[config.mk]
export PLATFORM = ihp-sg13g2
export DESIGN_NAME = instr_fetch_unit
export DESIGN_NICKNAME = d
export VERILOG_FILES = /design/src/rtl/fetch_pkg.sv /design/src/rtl/fetch_next_pc.sv /design/src/rtl/instr_fetch_unit.sv
export SDC_FILE = /design/constraint.sdc
export NUM_CORES = 1
export LEC_CHECK = 0
export BUFFER_PORTS_ARGS = -buffer_cell sg13g2_buf_2
export CAP_MARGIN = 20
export CELL_PAD_IN_SITES_DETAIL_PLACEMENT = 1
export CELL_PAD_IN_SITES_GLOBAL_PLACEMENT = 1
export CORE_MARGIN = 20
export CORE_UTILIZATION = 41
export DETAILED_ROUTE_END_ITERATION = 7
export PLACE_DENSITY = 0.89
export SLEW_MARGIN = 20
export SYNTH_ARGS = -nofsm -noshare
export SYNTH_HDL_FRONTEND = slang
export SYNTH_SLANG_ARGS = --single-unit
[constraint.sdc]
create_clock -name clk -period 1.3 [get_ports clk]
set_input_delay 0.26 -clock clk [delete_from_list [all_inputs] [get_ports clk]]
set_output_delay 0.26 -clock clk [all_outputs]
set_load 0.02 [all_outputs]
[src/rtl/fetch_pkg.sv]
// rtl/fetch_pkg.sv - shared types and default parameters for the instruction fetch unit
package fetch_pkg;

    localparam int          ADDR_W_DEF   = 32;
    localparam int          INSTR_W_DEF  = 32;
    localparam logic [31:0] RESET_PC_DEF = 32'h0000_0000;

    typedef enum logic [1:0] {
        IDLE = 2'd0,
        REQ  = 2'd1,
        WAIT = 2'd2,
        HOLD = 2'd3
    } fetch_state_t;

endpackage

[src/rtl/fetch_next_pc.sv]
// rtl/fetch_next_pc.sv - next program counter select: redirect target or sequential word
module fetch_next_pc
    import fetch_pkg::*;
#(
    parameter int ADDR_W = ADDR_W_DEF
) (
    input  logic [ADDR_W-1:0] i_pc,
    input  logic              i_br_taken,
    input  logic [ADDR_W-1:0] i_br_target,
    output logic [ADDR_W-1:0] o_next_pc
);

    // PC counts words, so the sequential successor is +1 and wraps naturally
    assign o_next_pc = i_br_taken ? i_br_target : i_pc + ADDR_W'(1);

endmodule

[src/rtl/instr_fetch_unit.sv]
// rtl/instr_fetch_unit.sv - single-outstanding instruction fetch with redirect and decode handshake
module instr_fetch_unit
    import fetch_pkg::*;
#(
    parameter int                ADDR_W   = ADDR_W_DEF,
    parameter int                INSTR_W  = INSTR_W_DEF,
    parameter logic [ADDR_W-1:0] RESET_PC = ADDR_W'(RESET_PC_DEF)
) (
    input  logic               clk,
    input  logic               rst_n,
    output logic               imem_req_valid,
    input  logic               imem_req_ready,
    output logic [ADDR_W-1:0]  imem_req_addr,
    input  logic               imem_rsp_valid,
    input  logic [INSTR_W-1:0] imem_rsp_data,
    input  logic               br_taken,
    input  logic [ADDR_W-1:0]  br_target,
    output logic               if_valid,
    output logic [INSTR_W-1:0] if_instr,
    output logic [ADDR_W-1:0]  if_pc,
    input  logic               id_ready
);

    fetch_state_t       r_state;
    fetch_state_t       w_state_nxt;
    logic [ADDR_W-1:0]  r_pc;
    logic [ADDR_W-1:0]  r_req_pc;
    logic               r_drop;
    logic               r_if_valid;
    logic [INSTR_W-1:0] r_if_instr;
    logic [ADDR_W-1:0]  r_if_pc;
    logic [ADDR_W-1:0]  w_next_pc;
    logic               w_accept;
    logic               w_load;
    logic               w_release;
    logic               w_drop_set;
    logic               w_drop_clr;

    fetch_next_pc #(
        .ADDR_W (ADDR_W)
    ) u_next_pc (
        .i_pc        (r_pc),
        .i_br_taken  (br_taken),
        .i_br_target (br_target),
        .o_next_pc   (w_next_pc)
    );

    always_comb begin
        w_state_nxt = r_state;
        w_accept    = 1'b0;
        w_load      = 1'b0;
        w_release   = 1'b0;
        w_drop_set  = 1'b0;
        w_drop_clr  = 1'b0;
        case (r_state)
            IDLE: w_state_nxt = REQ;
            REQ: begin
                if (imem_req_ready) begin
                    w_accept    = 1'b1;
                    w_drop_set  = br_taken;
                    w_state_nxt = WAIT;
                end
            end
            WAIT: begin
                if (imem_rsp_valid) begin
                    // a redirect arriving with the data makes that data stale too
                    if (r_drop || br_taken) begin
                        w_drop_clr  = 1'b1;
                        w_state_nxt = REQ;
                    end else begin
                        w_load      = 1'b1;
                        w_state_nxt = HOLD;
                    end
                end else begin
                    w_drop_set = br_taken;
                end
            end
            HOLD: begin
                if (br_taken || id_ready) begin
                    w_release   = 1'b1;
                    w_state_nxt = REQ;
                end
            end
            default: w_state_nxt = IDLE;
        endcase
    end

    always_ff @(posedge clk or negedge rst_n) begin
        if (!rst_n) begin
            r_state    <= IDLE;
            r_pc       <= RESET_PC;
            r_req_pc   <= '0;
            r_drop     <= 1'b0;
            r_if_valid <= 1'b0;
            r_if_instr <= '0;
            r_if_pc    <= '0;
        end else begin
            r_state <= w_state_nxt;
            if (br_taken || w_accept) begin
                r_pc <= w_next_pc;
            end
            if (w_accept) begin
                r_req_pc <= r_pc;
            end
            if (w_drop_set) begin
                r_drop <= 1'b1;
            end else if (w_drop_clr) begin
                r_drop <= 1'b0;
            end
            if (w_load) begin
                r_if_valid <= 1'b1;
                r_if_instr <= imem_rsp_data;
                r_if_pc    <= r_req_pc;
            end else if (w_release) begin
                r_if_valid <= 1'b0;
            end
        end
    end

    assign imem_req_valid = (r_state == REQ);
    assign imem_req_addr  = r_pc;
    assign if_valid       = r_if_valid;
    assign if_instr       = r_if_instr;
    assign if_pc          = r_if_pc;

endmodule

==> results of run 1 <==
==> cells in the mapped netlist (2+ instances only) <==
cell type	n	area share
nand3_1	6	0.0053
a21o_1	2	0.0025
dfrbpq_1	132	0.63
nor3_1	9	0.0079
buf_4	3	0.0042
a22oi_1	2	0.0021
mux2_1	90	0.16
buf_2	7	0.0061
and2_1	2	0.0018
nand2_1	53	0.037
inv_1	11	0.0058
xnor2_1	26	0.037
and3_1	2	0.0025
o21ai_1	40	0.035
nand3b_1	3	0.0037
nor2_1	6	0.0042
nand4_1	4	0.0042
and4_2	2	0.0032
xor2_1	4	0.0056
nor4_1	9	0.0095
buf_8	3	0.0068
nor4_2	6	0.013
buf_1	15	0.011
nand2b_1	4	0.0035
==> critical path, stage by stage (launching register included) <==
cell and delay (ns):
dfrbpq_1 0.19, and4_2 0.20, buf_1 0.08, nand2_1 0.27, nor4_2 0.21, xnor2_1 0.14, o21ai_1 0.07
==> per-stage QoR <==
| stage | hold WS (ns) | setup TNS, ns | setup slack (ns) |
|---|---|---|---|
| global placement | 0.2741 | -0.01330 | -0.006940 |
| CTS | 0.03812 | 0 | 0.008409 |
| floorplan | 0.2626 | 0 | 0.03284 |
| finish | 0.05539 | 0 | 0.02891 |
| global route | 0.03903 | -0.2780 | -0.06464 |
| detailed placement | 0.2799 | -0.6186 | -0.1292 |
==> routing by layer <==
metal   vias up  part of all wire  track usage
Metal4        2             0.013     0.001589
Metal1     2272                 -            -
Metal2     2145              0.60       0.2301
Metal5        -           0.00028            0
Metal3       58              0.38       0.1176
==> how the worst max path moves through the flow <==
stage,start,cells after the start,slack [ns],end
finish,imem_req_addr[13],6,0.03,imem_req_addr[19]
global route,imem_req_addr[18],6,-0.06,imem_req_addr[29]
CTS,imem_req_addr[11],6,0.008,imem_req_addr[30]
detailed placement,imem_req_ready,7,-0.13,imem_req_addr[19]
global placement,imem_req_ready,7,-0.007,imem_req_addr[21]
floorplan,imem_req_addr[17],7,0.03,imem_req_addr[30]
==> final cells by class <==
cell class                      instances  area, µm²  share of cell area
Timing Repair Buffer                  275       2567              0.1804
Inverter                               11      59.88            0.004206
Sequential cell                       132       6472              0.4547
Clock inverter                          4      21.77            0.001530
Multi-Input combinational cell        275       3609              0.2535
Clock buffer                           49       1504              0.1057
==> power by group <==
part | internal (mW) | switching, mW
clock | 3.65 | 1.49
combinational | 1.32 | 1.36
sequential | 7.36 | 0.541
==> state kept, by name (all words and copies together) (netlist names) <==
signal / cells
if_instr: 32
if_valid: 1
if_pc: 32
r_state: 2
imem_req_addr: 32
r_req_pc: 32
r_drop: 1
==> timing repair <==
action                                  CTS  global route
endpoints found under the setup margin    2            15
gates cloned                              0             0
gates resized for setup                   2            13
setup buffers                             0            10
pin swaps                                 0             6
==> cell families (layout without fill, tap and decap cells) <==
group                  Yosys count  count (layout)  share of synthesized area
multiplexers                    90              90                     0.1580
XOR/XNOR                        30              30                    0.04214
buffers and inverters           39             339                    0.03353
AND/OR/NAND/NOR                110             110                     0.1001
flip-flops                     132             132                     0.6257
AO/OA/AOI/OAI                   45              45                    0.04055
==> impl_metrics.json, run 1 <==
{
  "fin_crit_ns": 1.271,
  "nFillCells": 1498,
  "antenna_found_initial": 0,
  "firstDrtPassIters": 4,
  "crit_path_max_fanout": 7,
  "start_util": 0.4210,
  "crit_path_end_kind": "flop",
  "cts_buffer_depth": 3,
  "syn_avg_cell_area_um2": 23.17,
  "cts_tree": "done",
  "rsz0062_at_grt": "yes",
  "ys_seq_area_frac": 0.6257,
  "detailed_place_hpwl_mm": 19.18,
  "required_ns": 1.54,
  "ys_types": 29,
  "reg2reg_to": "imem_req_addr[19]",
  "hold_buffers": 0,
  "netlist_instances": 446,
  "nNetsFinal": 814,
  "io_buffers": 167,
  "r2r_slack_ns": 0.03,
  "crit_type": "flop to flop",
  "cts_root_buf": "buf_8",
  "core_um2": 24550,
  "cts-htree-levels": 5,
  "violations": "fanout limit",
  "grt_first_pass_wirelength_mm": 36.80,
  "drc": 0,
  "drtIter0Drc": 211,
  "most-common-layout-cells": "179 x buf_2, 129 x dfrbpq_1, 90 x mux2_1",
  "placedCellCount": 683,
  "utilization": 0.5798,
  "grt_usage": 0.08396,
  "tightest_slew_ns": 0.3235,
  "skew_ns": 0.007162,
  "drv_fanout": 1,
  "hold_path_end": "imem_req_addr[6]",
  "r2r-start": "imem_req_addr[13]",
  "areaGrowthSynthToFinish_pct": 37.73,
  "crit_arrival_ns": 1.52,
  "maxCapViolCount": 0,
  "die-height_um": 198.8,
  "wl_metal4_um": 318,
  "clk_pin_slew_ns": 0.03,
  "clock_latency_ns": 0.37,
  "setup_viol": 0,
  "routed_wl_mm": 25.41,
  "ioPinCount": 168,
  "p_total_mw": 15.71,
  "p_leak_nw": 685.6,
  "grt_max_degree": 17,
  "antennaDiodeCount": 0,
  "power_density_nw_per_um2": 1104,
  "final_common_cell": "buf_2",
  "ys_ff_latch": 132,
  "die_area_um2": 39510,
  "drive_above_1_share": 0.3606,
  "hold_path_startpoint": "br_target[6]",
  "yosysWarnings": 1,
  "maxSlewHeadroom": 0.8710,
  "synth_nets": 516,
  "status": "finished with violations",
  "start_kind": "flop",
  "synthFlopType": "dfrbpq_1",
  "clock.fmax_mhz": 786.7,
  "dpl_cell_area_um2": 12530,
  "gp_congestion": 0.5219,
  "wl_metal3_mm": 9.759,
  "taps": 0,
  "finalCritPeriodShare": 0.9778,
  "viasPerCell": 6.001,
  "ant_nets": 0,
  "fp.dieW_um": 198.8,
  "fin_area_um2": 14230,
  "final_cells": 746,
  "drv_slew": 0,
  "irDropWorstVdd_mv": 13.32,
  "metal2Wirelength_mm": 15.33,
  "hold_violations": 0,
  "rows": 41,
  "numCtsBuffers": 49,
  "first_global_vias": 4845,
  "netlist_area_um2": 10330,
  "hp-class": "input port to flop",
  "reg2reg_depth": 6,
  "wl_per_cell_um": 34.06,
  "vias": 4477,
  "hold_depth": 3,
  "overflow": 0,
  "cts_sinks": 132
}
Note: power is estimated with default switching activity, not from simulation.
==> run 2, diff against run 1 <==
==> constraint.sdc (replaced) <==
create_clock -name clk -period 1.3 [get_ports clk]
set_input_delay 0.13 -clock clk [delete_from_list [all_inputs] [get_ports clk]]
set_output_delay 0.13 -clock clk [all_outputs]
set_load 0.02 [all_outputs]
==> run 2 against run 1 <==
The run ends with fanout limit, setup timing unresolved. Critical endpoint is now imem_req_addr[22]. Register-to-register slack lost 0.05 ns. Largest cell class unchanged. Cell count grew 8.4%. Wire length grew 7.2%. Die area is the same. Clock power is essentially flat. Clock skew shrank 0.00070 ns.
==> impl_metrics.json, run 2 (synthesis results as in run 1) <==
{
  "cts-htree-levels": 5,
  "power_density_nw_per_um2": 1049,
  "placedCellCount": 682,
  "hold_violations": 0,
  "ioPinCount": 168,
  "r2r-start": "imem_req_addr[11]",
  "grt_usage": 0.09048,
  "drv_fanout": 1,
  "clock_latency_ns": 0.36,
  "required_ns": 1.52,
  "clock.fmax_mhz": 759.6,
  "start_util": 0.4210,
  "areaGrowthSynthToFinish_pct": 46.38,
  "clk_pin_slew_ns": 0.02,
  "cts_buffer_depth": 3,
  "drive_above_1_share": 0.3263,
  "drtIter0Drc": 185,
  "overflow": 0,
  "finalCritPeriodShare": 1.013,
  "nFillCells": 1437,
  "cts_tree": "done",
  "cp-startpoint": "imem_req_addr[11]",
  "gp_congestion": 0.5243,
  "die_area_um2": 39510,
  "maxCapViolCount": 0,
  "rsz0062_at_grt": "yes",
  "final_common_cell": "buf_2",
  "rows": 41,
  "p_total_mw": 15.87,
  "grt_first_pass_wirelength_mm": 39.72,
  "vias": 4759,
  "metal3_usage": 0.1214,
  "ant_nets": 0,
  "crit_path_max_fanout": 7,
  "p_leak_nw": 646.1,
  "grtUsagemetal2": 0.2529,
  "hold_path_startpoint": "br_taken",
  "layout_setup_ws_ns": -0.01646,
  "start_kind": "flop",
  "crit_type": "flop to flop",
  "setup_viol": 5,
  "antenna_found_initial": 0,
  "cts_root_buf": "buf_8",
  "fp.dieW_um": 198.8,
  "violations": "fanout limit, setup timing",
  "busiest_layer": "Metal2",
  "nNetsFinal": 877,
  "routed_wl_mm": 27.24,
  "status": "finished with violations",
  "drc": 0,
  "detailed_place_hpwl_mm": 19.22,
  "taps": 0,
  "worst_hold_slack_ns": 0.01847,
  "cts_sinks": 132,
  "final_cells": 809,
  "first_global_vias": 5167,
  "io_buffers": 167,
  "hp-class": "input port to flop",
  "numCtsBuffers": 49,
  "wl_per_cell_um": 33.67,
  "regArea_um2": 6472,
  "antennaDiodeCount": 0,
  "multi_input_area_um2": 3598,
  "fin_crit_ns": 1.316,
  "most-common-layout-cells": "185 x buf_2, 129 x dfrbpq_1, 90 x mux2_1",
  "die-height_um": 198.8,
  "crit_path_end_kind": "flop",
  "grt_max_degree": 17,
  "tns_ns": -0.05134,
  "skew_ns": 0.006465,
  "metal4_usage": 0.003744,
  "tightest_slew_ns": 0.2509,
  "firstDrtPassIters": 4,
  "core_um2": 24550,
  "drv_slew": 0,
  "viasPerCell": 5.883,
  "maxSlewHeadroom": 0.8999,
  "crit_arrival_ns": 1.54,
  "irDropWorstVdd_mv": 12.46
}
-- run 2: cell types whose count changed in the layout (fill, tap and decap cells not counted), sizes merged --
cell / delta
dlygate4sd3: +64
buf: -1
-- run 2: what timing repair did --
item | in CTS | in global routing
setup buffers | 4 | 6
gates resized for setup | 4 | 17
hold buffers | 64 | 0
hold endpoints to repair | 64 | 0
pin swaps | 2 | 12
endpoints found under the setup margin | 6 | 29
-- run 2: through the flow --
step	worst slack (ns)	utilization	area [µm²]
6_report	-0.01646	0.6163	15130
5_1_grt	-0.07308	0.6163	15130
4_1_cts	0.002797	0.6108	14990
3_5_place_dp	-0.02644	0.5041	12380
3_3_place_gp	0.06460	0.5041	12380
2_1_floorplan	0.03284	-	10330
-- run 2: final timing paths --
check                                     to  slack, ns  depth (start not counted)
max in group asynchronous       if_instr[30]       0.78                          3
setup reg to reg           imem_req_addr[22]      -0.02                          6
min in group asynchronous       if_instr[10]       0.05                          1
setup / recovery           imem_req_addr[22]      -0.02                          6
hold reg to reg                 r_req_pc[29]       0.29                          2
hold / removal             imem_req_addr[20]       0.02                          2
-- run 2: power by group --
part           internal, mW  switching (mW)
Clock                  3.65            1.50
Combinational          1.40            1.43
Sequential             7.35           0.542
-- run 2: worst max-delay path: stages (launching register included) --
cell,delay [ns]
dfrbpq_2,0.19
and4_2,0.22
buf_1,0.12
nand2_2,0.17
nor4_1,0.22
xnor2_1,0.14
o21ai_1,0.12
-- run 2: cell type report --
type                    instances  area share
clock buffers                  49     0.09942
clock inverters                 4    0.001439
inverters                      11    0.003958
flip-flops and latches        132      0.4278
multi-input cells             275      0.2378
repair buffers                338      0.2296
-- run 2: per-layer routing --
metal   routed length, µm  up-vias
Metal5                  0        -
Metal4                883        0
Metal3              10150       99
Metal2              16200     2269
Metal1                  -     2391
==> run 3, diff against run 2 <==
Clock period 1.3 ns to 1.7 ns, I/O delays scaled along.
==> run 3 against run 2 <==
The run ends with fanout limit unresolved. Combinational power decreased by 28%. Wire length decreased by 6.5%. Non-clock buffer count decreased by 48. Critical path depth unchanged. Clock power decreased by 23%. Sequential power decreased by 23%. Worst setup slack improved by 0.20 ns. Sequential share of layout area increased by 1.7 points. Count of clock-buffer cells in the layout unchanged.
==> impl_metrics.json, run 3 (synthesis results as in run 1) <==
{
  "cts_buffer_depth": 3,
  "irDropWorstVdd_mv": 8.756,
  "drv_slew": 0,
  "r2r-start": "imem_req_addr[5]",
  "hp-class": "input port to flop",
  "antennaDiodeCount": 0,
  "fin_crit_ns": 1.518,
  "drtIter0Drc": 188,
  "ant_nets": 0,
  "postCtsSetupRepairBufs": 0,
  "tns_ns": 0,
  "fp.dieW_um": 198.8,
  "die-height_um": 198.8,
  "skew_ns": 0.009522,
  "hold_buffers": 59,
  "crit_type": "flop to flop",
  "place_ws_ns": 0.2021,
  "crit_path_end": "imem_req_addr[22]",
  "start_util": 0.4210,
  "firstDrtPassIters": 4,
  "vias": 4514,
  "rows": 41,
  "hold_violations": 0,
  "p_leak_nw": 686.0,
  "clock_latency_ns": 0.37,
  "cts.repair.resized": 0,
  "wl_metal4_um": 617,
  "worst_hold_slack_ns": 0.004916,
  "maxCapViolCount": 0,
  "rsz0062_at_grt": "no",
  "reg2reg_to": "imem_req_addr[22]",
  "tightest_slew_ns": 0.3363,
  "hold_path_startpoint": "br_target[27]",
  "viasPerCell": 5.932,
  "core_um2": 24550,
  "cts_root_buf": "buf_8",
  "crit_chain": "nand4_1, or2_1, buf_1, nor4_1, xnor2_1, o21ai_1",
  "cp_slowest_cell": "or2_1",
  "finalCritPeriodShare": 0.8931,
  "routed.top_layer": "Metal4",
  "grt_max_degree": 17,
  "overflow": 0,
  "power_density_nw_per_um2": 829.1,
  "cts-htree-levels": 5,
  "setup_viol": 0,
  "drc": 0,
  "taps": 0,
  "required_ns": 1.94,
  "nNetsFinal": 829,
  "violations": "fanout limit",
  "critPathMaxStageDelay_ns": 0.26,
  "most-common-layout-cells": "176 x buf_2, 132 x dfrbpq_1, 90 x mux2_1",
  "antenna_found_initial": 0,
  "gp_congestion": 0.5212,
  "ioPinCount": 168,
  "crit_path_end_kind": "flop",
  "wl_metal3_mm": 9.697,
  "areaGrowthSynthToFinish_pct": 40.78,
  "metal2Wirelength_mm": 15.15,
  "final_common_cell": "buf_2",
  "grt_first_pass_wirelength_mm": 38.14,
  "utilization": 0.5927,
  "grt_usage": 0.08604,
  "cts_sinks": 132,
  "maxSlewHeadroom": 0.8659,
  "die_area_um2": 39510,
  "r2r_slack_ns": 0.18,
  "wl_per_cell_um": 33.46,
  "detailed_place_hpwl_mm": 18.35,
  "cp-startpoint": "imem_req_addr[5]",
  "start_kind": "flop",
  "numCtsBuffers": 49,
  "crit_path_max_fanout": 8,
  "first_global_vias": 4972,
  "drv_fanout": 1,
  "layout_setup_ws_ns": 0.1817,
  "clk_pin_slew_ns": 0.02,
  "routed_wl_mm": 25.46,
  "cts_tree": "done",
  "clock.fmax_mhz": 658.6,
  "reg2reg_depth": 6,
  "status": "finished with violations",
  "drive_above_1_share": 0.3088,
  "io_buffers": 167,
  "crit_arrival_ns": 1.75
}
run 3: changes by cell type in the layout (fill, tap and decap cells not counted), sizes merged:
| cell | previous run | this run |
|---|---|---|
| buf | 323 | 279 |
| dlygate4sd3 | 64 | 60 |
run 3: worst min path at each step:
stage                   endpoint  slack [ns]  cells past startpoint
2_1_floorplan       r_req_pc[11]        0.26                      2
3_3_place_gp        r_req_pc[29]        0.27                      2
3_5_place_dp        r_req_pc[29]        0.28                      2
4_1_cts        imem_req_addr[27]      0.0006                      3
5_1_grt        imem_req_addr[27]       0.002                      3
6_report       imem_req_addr[27]       0.005                      3
run 3: through the flow:
stage               instances  area (µm²)  power (mW)
global placement          648       12040       7.915
finish                    761       14550       12.06
detailed placement        648       12040       8.039
global route              761       14550       12.51
CTS                       760       14530       12.10
floorplan                 446       10330       7.087
run 3: final cells by class:
type	count	area, µm²
inverter	11	59.88
fill	1423	9999
sequential	132	6467
multi-input combinational	275	3522
clock inverter	4	21.77
timing repair buffer	290	2976
clock buffer	49	1504
run 3: critical path, delay by kind of cell, from the launching register on:
kind            cells  cell delay [ns]
simple gates        3             0.74
flops               1             0.22
buf+inv             1             0.20
xor+xnor            1             0.15
compound gates      1             0.08
run 3: where the power goes:
| part | total (mW) | internal [mW] | switching (mW) |
|---|---|---|---|
| clock | 3.96 | 2.79 | 1.16 |
| sequential | 6.07 | 5.62 | 0.450 |
| combinational | 2.03 | 1.03 | 1.01 |
run 3: routing by layer:
metal	track usage	vias to the layer above
Metal3	0.1166	78
Metal1	-	2288
Metal2	0.2426	2148
Metal5	0	-
Metal4	0	0
